<file path="src/rtl/stream_pkg.sv">
// Shared types and widths for the byte-to-word packing path.
package stream_pkg;

  localparam int BYTE_W = 8;
  localparam int WORD_W = 16;

  typedef enum logic [1:0] {
    EMPTY = 2'd0,
    HALF  = 2'd1,
    PEND  = 2'd2
  } state_t;

  // SWAP=0 puts the first byte in the low half; SWAP=1 puts it in the high half.
  function automatic logic [WORD_W-1:0] pack_word(input logic [BYTE_W-1:0] first,
                                                  input logic [BYTE_W-1:0] second,
                                                  input logic              swap);
    return swap ? {first, second} : {second, first};
  endfunction

endpackage

</file>
<file path="src/rtl/word_out_reg.sv">
// Output word register with valid/ready handshake; reports when it can take a new word.
module word_out_reg
  import stream_pkg::*;
(
  input  logic              clk,
  input  logic              reset,
  input  logic              load,
  input  logic [WORD_W-1:0] load_data,
  input  logic              load_padded,
  input  logic              out_ready,
  output logic [WORD_W-1:0] out_data,
  output logic              out_valid,
  output logic              out_padded,
  output logic              out_free
);

  logic [WORD_W-1:0] data_q, data_d;
  logic              valid_q, valid_d;
  logic              padded_q, padded_d;

  // A load in the same cycle as a handshake replaces the word with no bubble.
  always_comb begin
    data_d   = data_q;
    padded_d = padded_q;
    valid_d  = valid_q && !out_ready;
    if (load) begin
      data_d   = load_data;
      padded_d = load_padded;
      valid_d  = 1'b1;
    end
  end

  always_ff @(posedge clk) begin
    if (reset) begin
      data_q   <= '0;
      valid_q  <= 1'b0;
      padded_q <= 1'b0;
    end else begin
      data_q   <= data_d;
      valid_q  <= valid_d;
      padded_q <= padded_d;
    end
  end

  assign out_data   = data_q;
  assign out_valid  = valid_q;
  assign out_padded = padded_q;
  assign out_free   = !valid_q || out_ready;

endmodule

</file>
<file path="src/rtl/byte_pair_packer.sv">
// Packs a valid/ready byte stream into 16-bit words, padding odd-length packets.
module byte_pair_packer
  import stream_pkg::*;
#(
  parameter bit               SWAP = 1'b0,
  parameter logic [BYTE_W-1:0] PAD = 8'h00
) (
  input  logic              CLK,
  input  logic              RESET,
  input  logic [BYTE_W-1:0] in_data,
  input  logic              in_valid,
  input  logic              in_last,
  output logic              in_ready,
  output logic [WORD_W-1:0] out_data,
  output logic              out_valid,
  output logic              out_padded,
  input  logic              out_ready,
  output logic [15:0]       word_count,
  output state_t            dbg_state
);

  // Handshake rule on both sides: a transfer happens on a rising edge where
  // valid && ready; the sender holds data/valid stable until that edge.

  state_t            state_q, state_d;
  logic [BYTE_W-1:0] first_q, first_d;
  logic [15:0]       word_count_q, word_count_d;

  logic              accept;
  logic              load;
  logic [WORD_W-1:0] load_data;
  logic              load_padded;
  logic              out_free;

  always_ff @(posedge CLK) begin
    if (RESET) begin
      state_q      <= EMPTY;
      first_q      <= '0;
      word_count_q <= '0;
    end else begin
      state_q      <= state_d;
      first_q      <= first_d;
      word_count_q <= word_count_d;
    end
  end

  always_comb begin
    state_d = state_q;
    case (state_q)
      EMPTY:   if (accept) state_d = in_last ? PEND : HALF;
      HALF:    if (accept) state_d = EMPTY;
      PEND:    if (out_free) state_d = EMPTY;
      default: state_d = EMPTY;
    endcase
  end

  always_comb begin
    in_ready    = 1'b0;
    load        = 1'b0;
    load_padded = 1'b0;
    load_data   = pack_word(first_q, in_data, SWAP);
    first_d     = first_q;
    case (state_q)
      EMPTY: begin
        in_ready = 1'b1;
        if (in_valid) first_d = in_data;
      end
      HALF: begin
        in_ready = out_free;
        load     = in_valid && out_free;
      end
      PEND: begin
        load        = out_free;
        load_padded = 1'b1;
        load_data   = pack_word(first_q, PAD, SWAP);
      end
      default: ;
    endcase
  end

  assign accept = in_valid && in_ready;

  always_comb begin
    word_count_d = word_count_q;
    if (out_valid && out_ready) word_count_d = word_count_q + 16'd1;
  end

  word_out_reg u_out (
    .clk         (CLK),
    .reset       (RESET),
    .load        (load),
    .load_data   (load_data),
    .load_padded (load_padded),
    .out_ready   (out_ready),
    .out_data    (out_data),
    .out_valid   (out_valid),
    .out_padded  (out_padded),
    .out_free    (out_free)
  );

  assign word_count = word_count_q;
  assign dbg_state  = state_q;

endmodule
</file>
<file path="config.mk">
export PLATFORM = ihp-sg13g2
export DESIGN_NAME = byte_pair_packer
export DESIGN_NICKNAME = d
export VERILOG_FILES = /design/src/rtl/stream_pkg.sv /design/src/rtl/word_out_reg.sv /design/src/rtl/byte_pair_packer.sv
export SDC_FILE = /design/constraint.sdc
export NUM_CORES = 1
export LEC_CHECK = 0
export BUFFER_PORTS_ARGS = -buffer_cell sg13g2_buf_2
export CORE_MARGIN = 25
export CORE_UTILIZATION = 55
export DETAILED_ROUTE_END_ITERATION = 8
export HOLD_SLACK_MARGIN = 0.05
export PLACE_DENSITY_LB_ADDON = 0.05
export SYNTH_ARGS = -nofsm -noshare
export SYNTH_HDL_FRONTEND = slang
export SYNTH_HIERARCHICAL = 1
export SYNTH_SLANG_ARGS = --single-unit
export TNS_END_PERCENT = 30
</file>
<file path="constraint.sdc">
create_clock -name CLK -period 1.25 [get_ports CLK]
set_input_delay 0.25 -clock CLK [delete_from_list [all_inputs] [get_ports CLK]]
set_output_delay 0.25 -clock CLK [all_outputs]
set_load 0.1 [all_outputs]
</file>
* Yosys cells after proc, flatten, opt, wreduce, memory -nomap -nowiden
Index checks and enable logic that the tools add are counted.
** Word-level totals
- Register bits :: 44
- Bits in latches :: 0
- Memory bits (writable) :: 0
- Bits in read-only memories :: 0
- Bits of input ports :: 13
- Logic and storage cells :: 32
- Memories kept :: 0
** Cells by class
- Add/subtract/negate cells :: 1
- Multiply operators :: 0
- Divide/modulo/power cells :: 0
- Order comparisons :: 0
- Eq/ne operators :: 5
- Shifts and indexed selects :: 0
- Muxes and demuxes :: 10
- Bitwise operators :: 0
- Reductions and logical operators :: 10
** Operators with widths (count)
- adder 16 x 1 -> 16 bit (second input constant) :: 1
- 2-to-1 mux 16 bit :: 1
- 2-to-1 mux 2 bit :: 4
- inequality test 2 bit (second input constant) :: 3
- case mux 2 bit (3 select lines) :: 1
- logical AND 1 bit :: 4
- case mux 1 bit (2 select lines) :: 2
- AND reduction 3 bit :: 1
- == test 2 x 1 -> 1 bit (second input constant) :: 1
- == test 2 bit (second input constant) :: 1
- zero test 1 bit :: 2
- zero test 2 bit :: 1
- 2-to-1 mux 1 bit :: 2
- AND reduction 2 bit :: 1
- logical OR 1 bit :: 1

* Logic depth before layout (Yosys ltp)
Gate-level depths: netlist of the first run.
- Depth in word-level cells :: 6
- Mapped depth :: 8

* Modules after synthesis
Netlist of the first run, hierarchy kept.
** By module, submodules not included
- byte_pair_packer :: instances 1, cells each 147, area each 2434.9 µm², seq. area each 1273.7 µm²
- word_out_reg :: instances 1, cells each 79, area each 1598.5 µm², seq. area each 881.8 µm²

* Worst setup path before layout of the first run
OpenSTA, ideal clock, no wires.
- Path type :: register -> output
- Start point :: reg u_out.valid_q (netlist: u_out/out_valid)
- End point :: out in_ready
- Arrival time :: 1.253 ns
- Data required time :: 1.000 ns
- Setup slack :: -0.253 ns
- Stages on the path, launching flop included :: 4
- Path buffers :: 0
- Cell sequence :: dfrbpq_1 > nand2b_1 > inv_1 > a21oi_1
** On the way
- Cells in the longest elaborated chain, start to end :: 3
** RTL lines
- start, declared :: RTL line word_out_reg.sv:18 : logic valid_q, valid_d;
- start signal, assigned :: RTL line word_out_reg.sv:40 : valid_q <= valid_d;
- zero test 1 bit :: RTL line word_out_reg.sv:48 : assign out_free = !valid_q || out_ready;
- logical OR 1 bit :: RTL line word_out_reg.sv:48
- via out_free :: RTL line byte_pair_packer.sv:33 : logic out_free;
- case mux 1 bit (2 select lines) :: RTL line byte_pair_packer.sv:63 : case (state_q)
- end, declared :: RTL line byte_pair_packer.sv:13 : output logic in_ready,
The timed path passes the listed nets, and every way through them passes these cells.

* Final worst setup path of the first run
Same ends and word-level chain as after synthesis.

==> flow_summary.json, run 1 <==
{
  "status": "completed",
  "die_area_sq_um": 18400,
  "irDropWorstVdd_uv": 4542,
  "yosysSeqAreaShare_pct": 53.44,
  "fin_crit_ns": 1.120,
  "drive_above_1_share_pct": 24.78,
  "tritoncts": "done",
  "vias": 1710,
  "grt_max_degree": 9,
  "cts_hold_buffers": 0,
  "clk_latency_ns": 0.23,
  "die_h_um": 135.6,
  "yosys-top-cells-count": "dfrbpq_1 (44), nand2_1 (38), a21oi_1 (21), nand2b_1 (20), nor2_1 (14)",
  "critPathLaunchType": "flip-flop",
  "initial_core_util_pct": 57.09,
  "power_density_nw_per_um2": 582.7,
  "gp_congestion": 0.5243,
  "syn_area_sq_um": 4033,
  "skew_ns": 0.004085,
  "root_buffer": "buf_4",
  "yosysWarnings": 4,
  "grt_use_total_pct": 5.288,
  "clock.fmax_mhz": 893.0,
  "syn_avg_cell_area_sq_um": 17.85,
  "pre_cts_slack_ns": 0.06216,
  "drv_cap": 0,
  "metal2_length_mm": 3.688,
  "drc": 0,
  "drt-pass1-iter-count": 4,
  "tightest_slew_ns": 0.2278,
  "synth.distinct_cells": 29,
  "rsz0062_at_grt": "no",
  "htree_levels": 3,
  "antenna_found_initial": 0,
  "drv_fanout": 0,
  "core_sq_um": 7065,
  "pin_count": 50,
  "synthTopCellsByArea": "dfrbpq_1 (53%), nand2_1 (6.8%), a21oi_1 (4.7%)",
  "fin_ws_ns": 0.1302,
  "setup_viol": 0,
  "slew_headroom_pct": 90.91,
  "rows": 22,
  "area_growth_pct": 19.75,
  "end_kind": "output port",
  "cts_buffer_depth": 2,
  "cp_cell_sequence": "nand2b_1 -> inv_1 -> a21oi_1 -> buf_4",
  "tap_cells": 0,
  "drt_iter0_drc": 74,
  "dr_wl_metal4_um": 55,
  "cts.repair.resized": 0,
  "cts.sinks": 44,
  "grt_pass1_vias": 1778,
  "yosysMostFrequentCell": "dfrbpq_1",
  "crit_path_top_delay_cell": "dfrbpq_2",
  "syn_inst": 226,
  "dp_hpwl_mm": 5.480,
  "viasPerCell": 5.104,
  "antenna_left": 0,
  "p_leak_uw": 0.1584,
  "n_antenna_cell": 0,
  "path_class": "flip-flop to output port",
  "synth_area_leader_cell": "dfrbpq_1",
  "cp_slowest_stage_delay_ns": 0.22,
  "crit_fanout": 6,
  "final_hold_viol_count": 0,
  "crit_buf_inv": 2,
  "ys_ff_latch": 44,
  "nets": 346,
  "fin_crit_sh_pct": 89.58,
  "clk_pin_slew_ns": 0.05,
  "io_buffers": 49,
  "post-cts-setup-buffers": 0,
  "wire_per_inst_um": 20.42,
  "dr_wl_metal3_mm": 3.096,
  "netlist.area_leader.share_pct": 53.44,
  "grt_pass1_wl_mm": 10.63,
  "path_delay_family": "buffers and inverters",
  "overflow": 0,
  "fin_total_pwr_uw": 2815,
  "die_w_um": 135.6,
  "cts-buffers-inserted": 9,
  "synthFlopType": "dfrbpq_1",
  "drt-total-wl_mm": 6.840,
  "drv_slew": 0,
  "min_path_type": "primary input to flip-flop",
  "cp.required_ns": 1.00,
  "arrival_ns": 0.87
}
registers in the layout, summed over array words and instances, names as in the netlist:
name,cells
u_out/out_data,16
u_out/out_valid,1
dbg_state,2
word_count,16
first_q,8
u_out/out_padded,1
final timing paths:
check,end,slack (ns),startpoint,cells past startpoint
setup / recovery,in_ready,0.13,u_out/out_valid,4
hold reg to reg,first_q[7],0.30,first_q[7],2
setup reg to reg,word_count[10],0.17,word_count[1],5
hold / removal,u_out/out_padded,0.18,RESET,2
cell families (layout without fill, tap and decap cells):
| logic type | Yosys count | in the layout | synth area share (%) |
|---|---|---|---|
| DFF | 44 | 44 | 53.44 |
| and+or+nand+nor | 111 | 111 | 24.02 |
| other | 2 | 44 | 0.3599 |
| muxes | 1 | 1 | 0.4498 |
| xor gates and xnor gates | 10 | 10 | 3.599 |
| buffers and inverters | 19 | 86 | 7.692 |
| AOI/OAI and AO/OA | 39 | 39 | 10.44 |
metal layers:
metal	share of wire, %	up-vias	track usage, %
Metal1	-	956	-
Metal2	54	735	12.57
Metal3	45	19	8.953
Metal4	0.80	0	0
Metal5	0	-	0
where the power goes:
group / internal, uW / switching (uW)
Clock: 274 / 305
Sequential: 1950 / 15.7
Combinational: 83.5 / 183
metrics by stage:
stage	setup TNS (ns)	utilization, %	cells	hold WS [ns]	cell area [sq um]
floorplan	-0.9544	-	268	0.2777	4342
global placement	0	66.10	322	0.2881	4670
detailed placement	0	66.10	322	0.2914	4670
CTS	0	68.26	335	0.1736	4823
global route	0	68.36	335	0.1664	4830
finish	0	68.36	335	0.1832	4830
worst register-to-register path: stages (launching register included):
cell and delay, ns:
dfrbpq_1 0.23, and4_1 0.20, nand4_1 0.14, buf_1 0.16
or3_1 0.15, a21oi_1 0.08
layout make-up:
cell class	count	area, sq um
tie	44	319.3
clock buffer	9	130.6
inverter	7	38.10
fill	373	2235
timing repair buffer	66	606.0
multi-input combinational	161	1553
sequential	44	2161
clock inverter	4	21.77
cell usage in the layout (no fill, tap or decap), drive strengths merged:
master / netlist / final
and4: 2 / 2
or3: 3 / 3
a21oi: 33 / 33
mux2: 1 / 1
inv: 7 / 11
o21ai: 5 / 5
dfrbpq: 44 / 44
nor2: 14 / 14
nor3: 3 / 3
and2: 10 / 10
tiehi: 2 / 44
nand2: 38 / 38
buf: 12 / 75
xnor2: 3 / 3
nor2b: 4 / 4
nand3: 5 / 5
nand2b: 20 / 20
or4: 1 / 1
xor2: 7 / 7
a22oi: 1 / 1
nand4: 9 / 9
and3: 2 / 2
(Power assumes the default switching activity.)
==> run 2, diff against run 1 <==
--- a/config.mk
+++ b/config.mk
@@ -5,14 +5,14 @@
 export SDC_FILE = /design/constraint.sdc
 export NUM_CORES = 1
 export LEC_CHECK = 0
-export BUFFER_PORTS_ARGS = -buffer_cell sg13g2_buf_2
+export BUFFER_PORTS_ARGS = -buffer_cell sg13g2_buf_4
 export CORE_MARGIN = 25
-export CORE_UTILIZATION = 55
+export CORE_UTILIZATION = 54
 export DETAILED_ROUTE_END_ITERATION = 8
 export HOLD_SLACK_MARGIN = 0.05
+export MAX_ROUTING_LAYER = Metal4
 export PLACE_DENSITY_LB_ADDON = 0.05
 export SYNTH_ARGS = -nofsm -noshare
 export SYNTH_HDL_FRONTEND = slang
-export SYNTH_HIERARCHICAL = 1
 export SYNTH_SLANG_ARGS = --single-unit
 export TNS_END_PERCENT = 30
==> run 2 against run 1 <==
  * Clock power grew 6.7%
  * Non-clock buffer count up 2
  * Largest power group unchanged
  * Critical path type is now flip-flop to flip-flop
  * First-iteration DRC count increased by 4.1%
==> flow_summary.json, run 2 <==
{
  "slew_headroom_pct": 91.16,
  "io_buffers": 49,
  "drt_iter0_drc": 77,
  "pwr-share-seq_pct": 68.9,
  "syn_inst": 217,
  "tap_cells": 0,
  "r2r_setup_slack_ns": 0.12,
  "crit_buf_inv": 1,
  "status": "completed",
  "overflow": 0,
  "nFillCells": 325,
  "clk_latency_ns": 0.23,
  "grt_max_degree": 9,
  "cp_slowest_stage_delay_ns": 0.27,
  "clkPwrFrac_pct": 21.6,
  "yosysWarnings": 1,
  "drv_cap": 0,
  "n_antenna_cell": 0,
  "end_kind": "flip-flop",
  "p_switching_uw": 523.8,
  "clock.fmax_mhz": 885.3,
  "crit_fanout": 8,
  "cts.sinks": 44,
  "r2r-end": "u_out.out_data[8]",
  "dp_hpwl_mm": 5.733,
  "cp_cell_sequence": "nand2b_1 -> a21oi_2 -> buf_2 -> nand3_1 -> a21oi_1",
  "switching_share_pct": 18.30,
  "final_hold_viol_count": 0,
  "final_common_cell": "buf_4",
  "htree_levels": 3,
  "power_density_nw_per_um2": 575.3,
  "syn_area_sq_um": 3787,
  "arrival_ns": 1.23,
  "grt_use_total_pct": 7.940,
  "yosysSeqAreaShare_pct": 56.92,
  "p_leak_uw": 0.1242,
  "ys_ff_latch": 44,
  "viasPerCell": 5.196,
  "post-cts-setup-buffers": 0,
  "layout_common_cells": "buf_4 (58), nand2_1 (45), tiehi (44), dfrbpq_1 (40), a21oi_1 (30)",
  "cts.repair.resized": 0,
  "synth_area_leader_cell": "dfrbpq_1",
  "drv_fanout": 0,
  "cts-buffers-inserted": 9,
  "drt-pass1-iter-count": 5,
  "path_class": "flip-flop to flip-flop",
  "yosys-top-cells-count": "nand2_1 (45), dfrbpq_1 (44), a21oi_1 (31), nor2_1 (15), nand3_1 (14)",
  "hold_start": "RESET",
  "rr_worst_depth": 5,
  "drive_above_1_share_pct": 20.18,
  "setup_viol": 0,
  "initial_core_util_pct": 57.45,
  "antenna_found_initial": 0,
  "r2r-start": "dbg_state[1]",
  "synthTopCellsByArea": "dfrbpq_1 (57%), nand2_1 (8.6%), a21oi_1 (7.4%)",
  "gp_congestion": 0.6466,
  "crit_path_top_delay_cell": "dfrbpq_1",
  "die_area_sq_um": 17890,
  "rows": 21,
  "cp.required_ns": 1.35,
  "drc": 0,
  "yosysMostFrequentCell": "nand2_1",
  "placed_cell_area_sq_um": 4797,
  "wire_per_inst_um": 21.44,
  "cts_buffer_depth": 2,
  "synthFlopType": "dfrbpq_1",
  "combinationalPowerShare_pct": 9.5,
  "vias": 1725,
  "fin_crit_ns": 1.130,
  "tightest_slew_ns": 0.2217,
  "core_sq_um": 6592,
  "clk_pin_slew_ns": 0.05,
  "cts_hold_buffers": 0,
  "critPathLaunchType": "flip-flop",
  "p_int_uw": 2338,
  "hold_depth": 2,
  "fin_total_pwr_uw": 2862,
  "irDropWorstVdd_uv": 2973,
  "netlist.area_leader.share_pct": 56.92,
  "tritoncts": "done",
  "rsz0062_at_grt": "no",
  "fin_crit_sh_pct": 90.37,
  "nets": 340,
  "pin_count": 50,
  "path_delay_family": "simple AND/OR/NAND/NOR gates",
  "antenna_left": 0,
  "die_h_um": 133.7,
  "min_path_type": "primary input to flip-flop",
  "area_growth_pct": 31.38,
  "grt_pass1_vias": 1805,
  "die_w_um": 133.7,
  "drt-total-wl_mm": 7.118,
  "syn_avg_cell_area_sq_um": 17.45,
  "synth.distinct_cells": 27,
  "final_area_sq_um": 4975,
  "root_buffer": "buf_4",
  "drv_slew": 0,
  "skew_ns": 0.007034,
  "holdPathEnd": "first_q[0]",
  "grt_pass1_wl_mm": 11.27
}
[run 2: changes by cell type after synthesis, sizes merged]
cell and change:
a21oi -1, nor2 +1, nand2 +7, a21o +1
and2 -8, inv -3, tiehi -1, nor2b +2
nand3 +9, nand3b +1, nand2b -17
[run 2: metal layers]
layer	vias up	wire length, um	track usage (%)
Metal1	950	-	-
Metal2	753	3685	13.98
Metal3	22	3352	9.408
Metal4	0	81	0
Metal5	-	0	-
[run 2: power by group through the flow]
stage / Clock (uW) / Combinational, uW / Sequential (uW)
3_3_place_gp: 0 / 267 / 2000
4_1_cts: 635 / 271 / 1970
3_5_place_dp: 0 / 270 / 2000
6_report: 618 / 272 / 1970
2_1_floorplan: 0 / 101 / 2080
5_1_grt: 695 / 293 / 1970
[run 2: metrics by stage]
step / util (%) / std cells / hold WS (ns) / worst slack, ns / TNS, ns
2_1_floorplan: - / 260 / 0.2733 / -0.006608 / -0.006608
3_3_place_gp: 72.78 / 316 / 0.2784 / 0.08773 / 0
3_5_place_dp: 72.78 / 316 / 0.2850 / 0.07249 / 0
4_1_cts: 75.42 / 332 / 0.1663 / 0.02564 / 0
5_1_grt: 75.47 / 332 / 0.1529 / 0.02306 / 0
6_report: 75.47 / 332 / 0.1771 / 0.1204 / 0
[run 2: cells by family (layout without fill, tap and decap cells)]
group / Yosys count / count (layout) / share of synthesized area, %
and+or+nand+nor: 106 / 106 / 23.96
DFF: 44 / 44 / 56.92
AOI/OAI and AO/OA: 39 / 39 / 9.630
buffers and inverters: 16 / 88 / 4.983
xor gates and xnor gates: 10 / 10 / 3.833
other: 1 / 44 / 0.1917
muxes: 1 / 1 / 0.4792
[run 2: layout make-up]
| class | count | area [sq um] | share of cell area (%) |
|---|---|---|---|
| inverters | 4 | 21.77 | 0.4376 |
| clock buffers | 12 | 152.4 | 3.063 |
| clock inverters | 4 | 21.77 | 0.4376 |
| tie cells | 44 | 319.3 | 6.419 |
| repair buffers | 68 | 852.8 | 17.14 |
| multi-input cells | 156 | 1444 | 29.03 |
| flip-flops and latches | 44 | 2163 | 43.47 |
[run 2: worst max path at each step]
| stage | startpoint | endpoint | cells after the start |
|---|---|---|---|
| 2_1_floorplan | dbg_state[1] | u_out.out_data[7] | 6 |
| 6_report | dbg_state[1] | u_out.out_data[8] | 5 |
| 5_1_grt | dbg_state[1] | u_out.out_data[8] | 5 |
| 4_1_cts | u_out.out_valid | in_ready | 3 |
| 3_3_place_gp | out_ready | word_count[12] | 6 |
| 3_5_place_dp | in_valid | u_out.out_data[8] | 6 |
==> run 3, diff against run 2 <==
--- a/config.mk
+++ b/config.mk
@@ -12,6 +12,7 @@
 export HOLD_SLACK_MARGIN = 0.05
 export MAX_ROUTING_LAYER = Metal4
 export PLACE_DENSITY_LB_ADDON = 0.05
+export REMOVE_ABC_BUFFERS = 1
 export SYNTH_ARGS = -nofsm -noshare
 export SYNTH_HDL_FRONTEND = slang
 export SYNTH_SLANG_ARGS = --single-unit
==> run 3 against run 2 <==
  * Fmax decreased by 1.8%
  * Clock skew decreased by 0.0023 ns
  * Clock power decreased by 6.5%
  * Die area unchanged
  * Non-clock buffer count decreased by 1
  * Utilization increased by 0.17 points
  * Critical endpoint is now in_ready
  * Highest routed layer unchanged
==> flow_summary.json, run 3 (synthesized netlist as in run 2, its figures left out) <==
{
  "status": "completed",
  "power_density_nw_per_um2": 568.3,
  "htree_levels": 3,
  "viasPerCell": 5.259,
  "critPathLaunchType": "flip-flop",
  "grt_use_total_pct": 7.831,
  "setup_viol": 0,
  "fin_crit_sh_pct": 92.04,
  "fin_util_pct": 75.64,
  "min_path_type": "primary input to flip-flop",
  "end_kind": "output port",
  "rows": 21,
  "fin_total_pwr_uw": 2834,
  "arrival_ns": 0.90,
  "area_growth_pct": 31.67,
  "metal2_length_mm": 4.189,
  "tightest_slew_ns": 0.3985,
  "clock.fmax_mhz": 869.2,
  "hold_start": "RESET",
  "layout_common_cells": "buf_4 (58), nand2_1 (45), dfrbpq_1 (44), tiehi (44), a21oi_1 (31)",
  "drv_fanout": 0,
  "antenna_found_initial": 0,
  "overflow": 0,
  "die_h_um": 133.7,
  "tns_ns": 0,
  "hold_depth": 2,
  "cts-buffers-inserted": 9,
  "dr_wl_metal3_mm": 2.894,
  "final_area_sq_um": 4986,
  "r2r-end": "word_count[12]",
  "wire_per_inst_um": 21.82,
  "grt_pass1_vias": 1739,
  "rsz0062_at_grt": "no",
  "root_buffer": "buf_4",
  "dp_hpwl_mm": 5.669,
  "n_antenna_cell": 0,
  "r2r_setup_slack_ns": 0.14,
  "pin_count": 50,
  "core_sq_um": 6592,
  "drv_slew": 0,
  "antenna_left": 0,
  "drt_iter0_drc": 57,
  "clk_latency_ns": 0.22,
  "vias": 1725,
  "clk_pin_slew_ns": 0.04,
  "r2r-start": "u_out.out_valid",
  "irDropWorstVdd_uv": 10580,
  "tritoncts": "done",
  "nets": 339,
  "crit_fanout": 7,
  "drc": 0,
  "drive_above_1_share_pct": 20.43,
  "tap_cells": 0,
  "path_class": "flip-flop to output port",
  "rr_worst_depth": 5,
  "initial_core_util_pct": 57.45,
  "die_w_um": 133.7,
  "final_common_cell": "buf_4",
  "placed_cell_area_sq_um": 4830,
  "drt-total-wl_mm": 7.156,
  "fin_crit_ns": 1.150,
  "final_hold_viol_count": 0,
  "post-cts-setup-buffers": 0,
  "grt_max_degree": 9,
  "cts.sinks": 44,
  "cp.required_ns": 1.00,
  "slew_headroom_pct": 84.11,
  "p_leak_uw": 0.1300,
  "dr_wl_metal4_um": 72,
  "drt-pass1-iter-count": 4,
  "grt_pass1_wl_mm": 11.18,
  "die_area_sq_um": 17890,
  "cts_buffer_depth": 2,
  "cts_hold_buffers": 0,
  "holdPathEnd": "u_out.out_data[4]",
  "skew_ns": 0.004732,
  "gp_congestion": 0.6164,
  "drv_cap": 0,
  "io_buffers": 49
}
-- run 3: final cells by class --
| class | count | area (sq um) |
|---|---|---|
| clock buffer | 9 | 130.6 |
| clock inverter | 4 | 21.77 |
| fill | 302 | 1606 |
| inverter | 4 | 21.77 |
| multi-input combinational | 156 | 1439 |
| sequential | 44 | 2156 |
| tie | 44 | 319.3 |
| timing repair buffer | 67 | 898.1 |
-- run 3: how the worst max path moves through the flow --
stage	startpoint	to	slack, ns	cells after the start
2_1_floorplan	u_out.out_valid	in_ready	-0.27	2
3_3_place_gp	out_ready	word_count[11]	0.10	6
3_5_place_dp	out_ready	word_count[12]	0.08	6
4_1_cts	u_out.out_valid	in_ready	0.02	3
5_1_grt	u_out.out_valid	word_count[12]	0.03	5
6_report	u_out.out_valid	in_ready	0.1	3
-- run 3: repair_timing --
item                                   CTS  global route
setup endpoints to repair                0             1
gates resized for setup                  0             1
endpoints found under the hold margin    0             0
-- run 3: metal layers --
metal	track usage (%)	share of wire (%)	up-vias
Metal2	15.32	59	759
Metal4	0	1.0	0
Metal3	8.092	40	19
Metal5	-	0	-
Metal1	-	-	947
-- run 3: per-stage QoR --
| stage | cells | setup WS, ns | hold slack, ns |
|---|---|---|---|
| detailed placement | 315 | 0.08348 | 0.2821 |
| global placement | 315 | 0.1028 | 0.2786 |
| floorplan | 248 | -0.2720 | 0.2665 |
| CTS | 328 | 0.01862 | 0.1565 |
| finish | 328 | 0.09951 | 0.1668 |
| global route | 328 | 0.02629 | 0.1480 |
-- run 3: where the power goes --
part           total, uW  internal, uW  switching [uW]
registers           1970          1950            17.7
clock network        578           274             303
logic                286          93.9             192
-- run 3: worst max-delay path: stages (launching register included) --
cell and delay, ns:
dfrbpq_1 0.25, nor2b_2 0.19, a21oi_1 0.09, buf_4 0.15
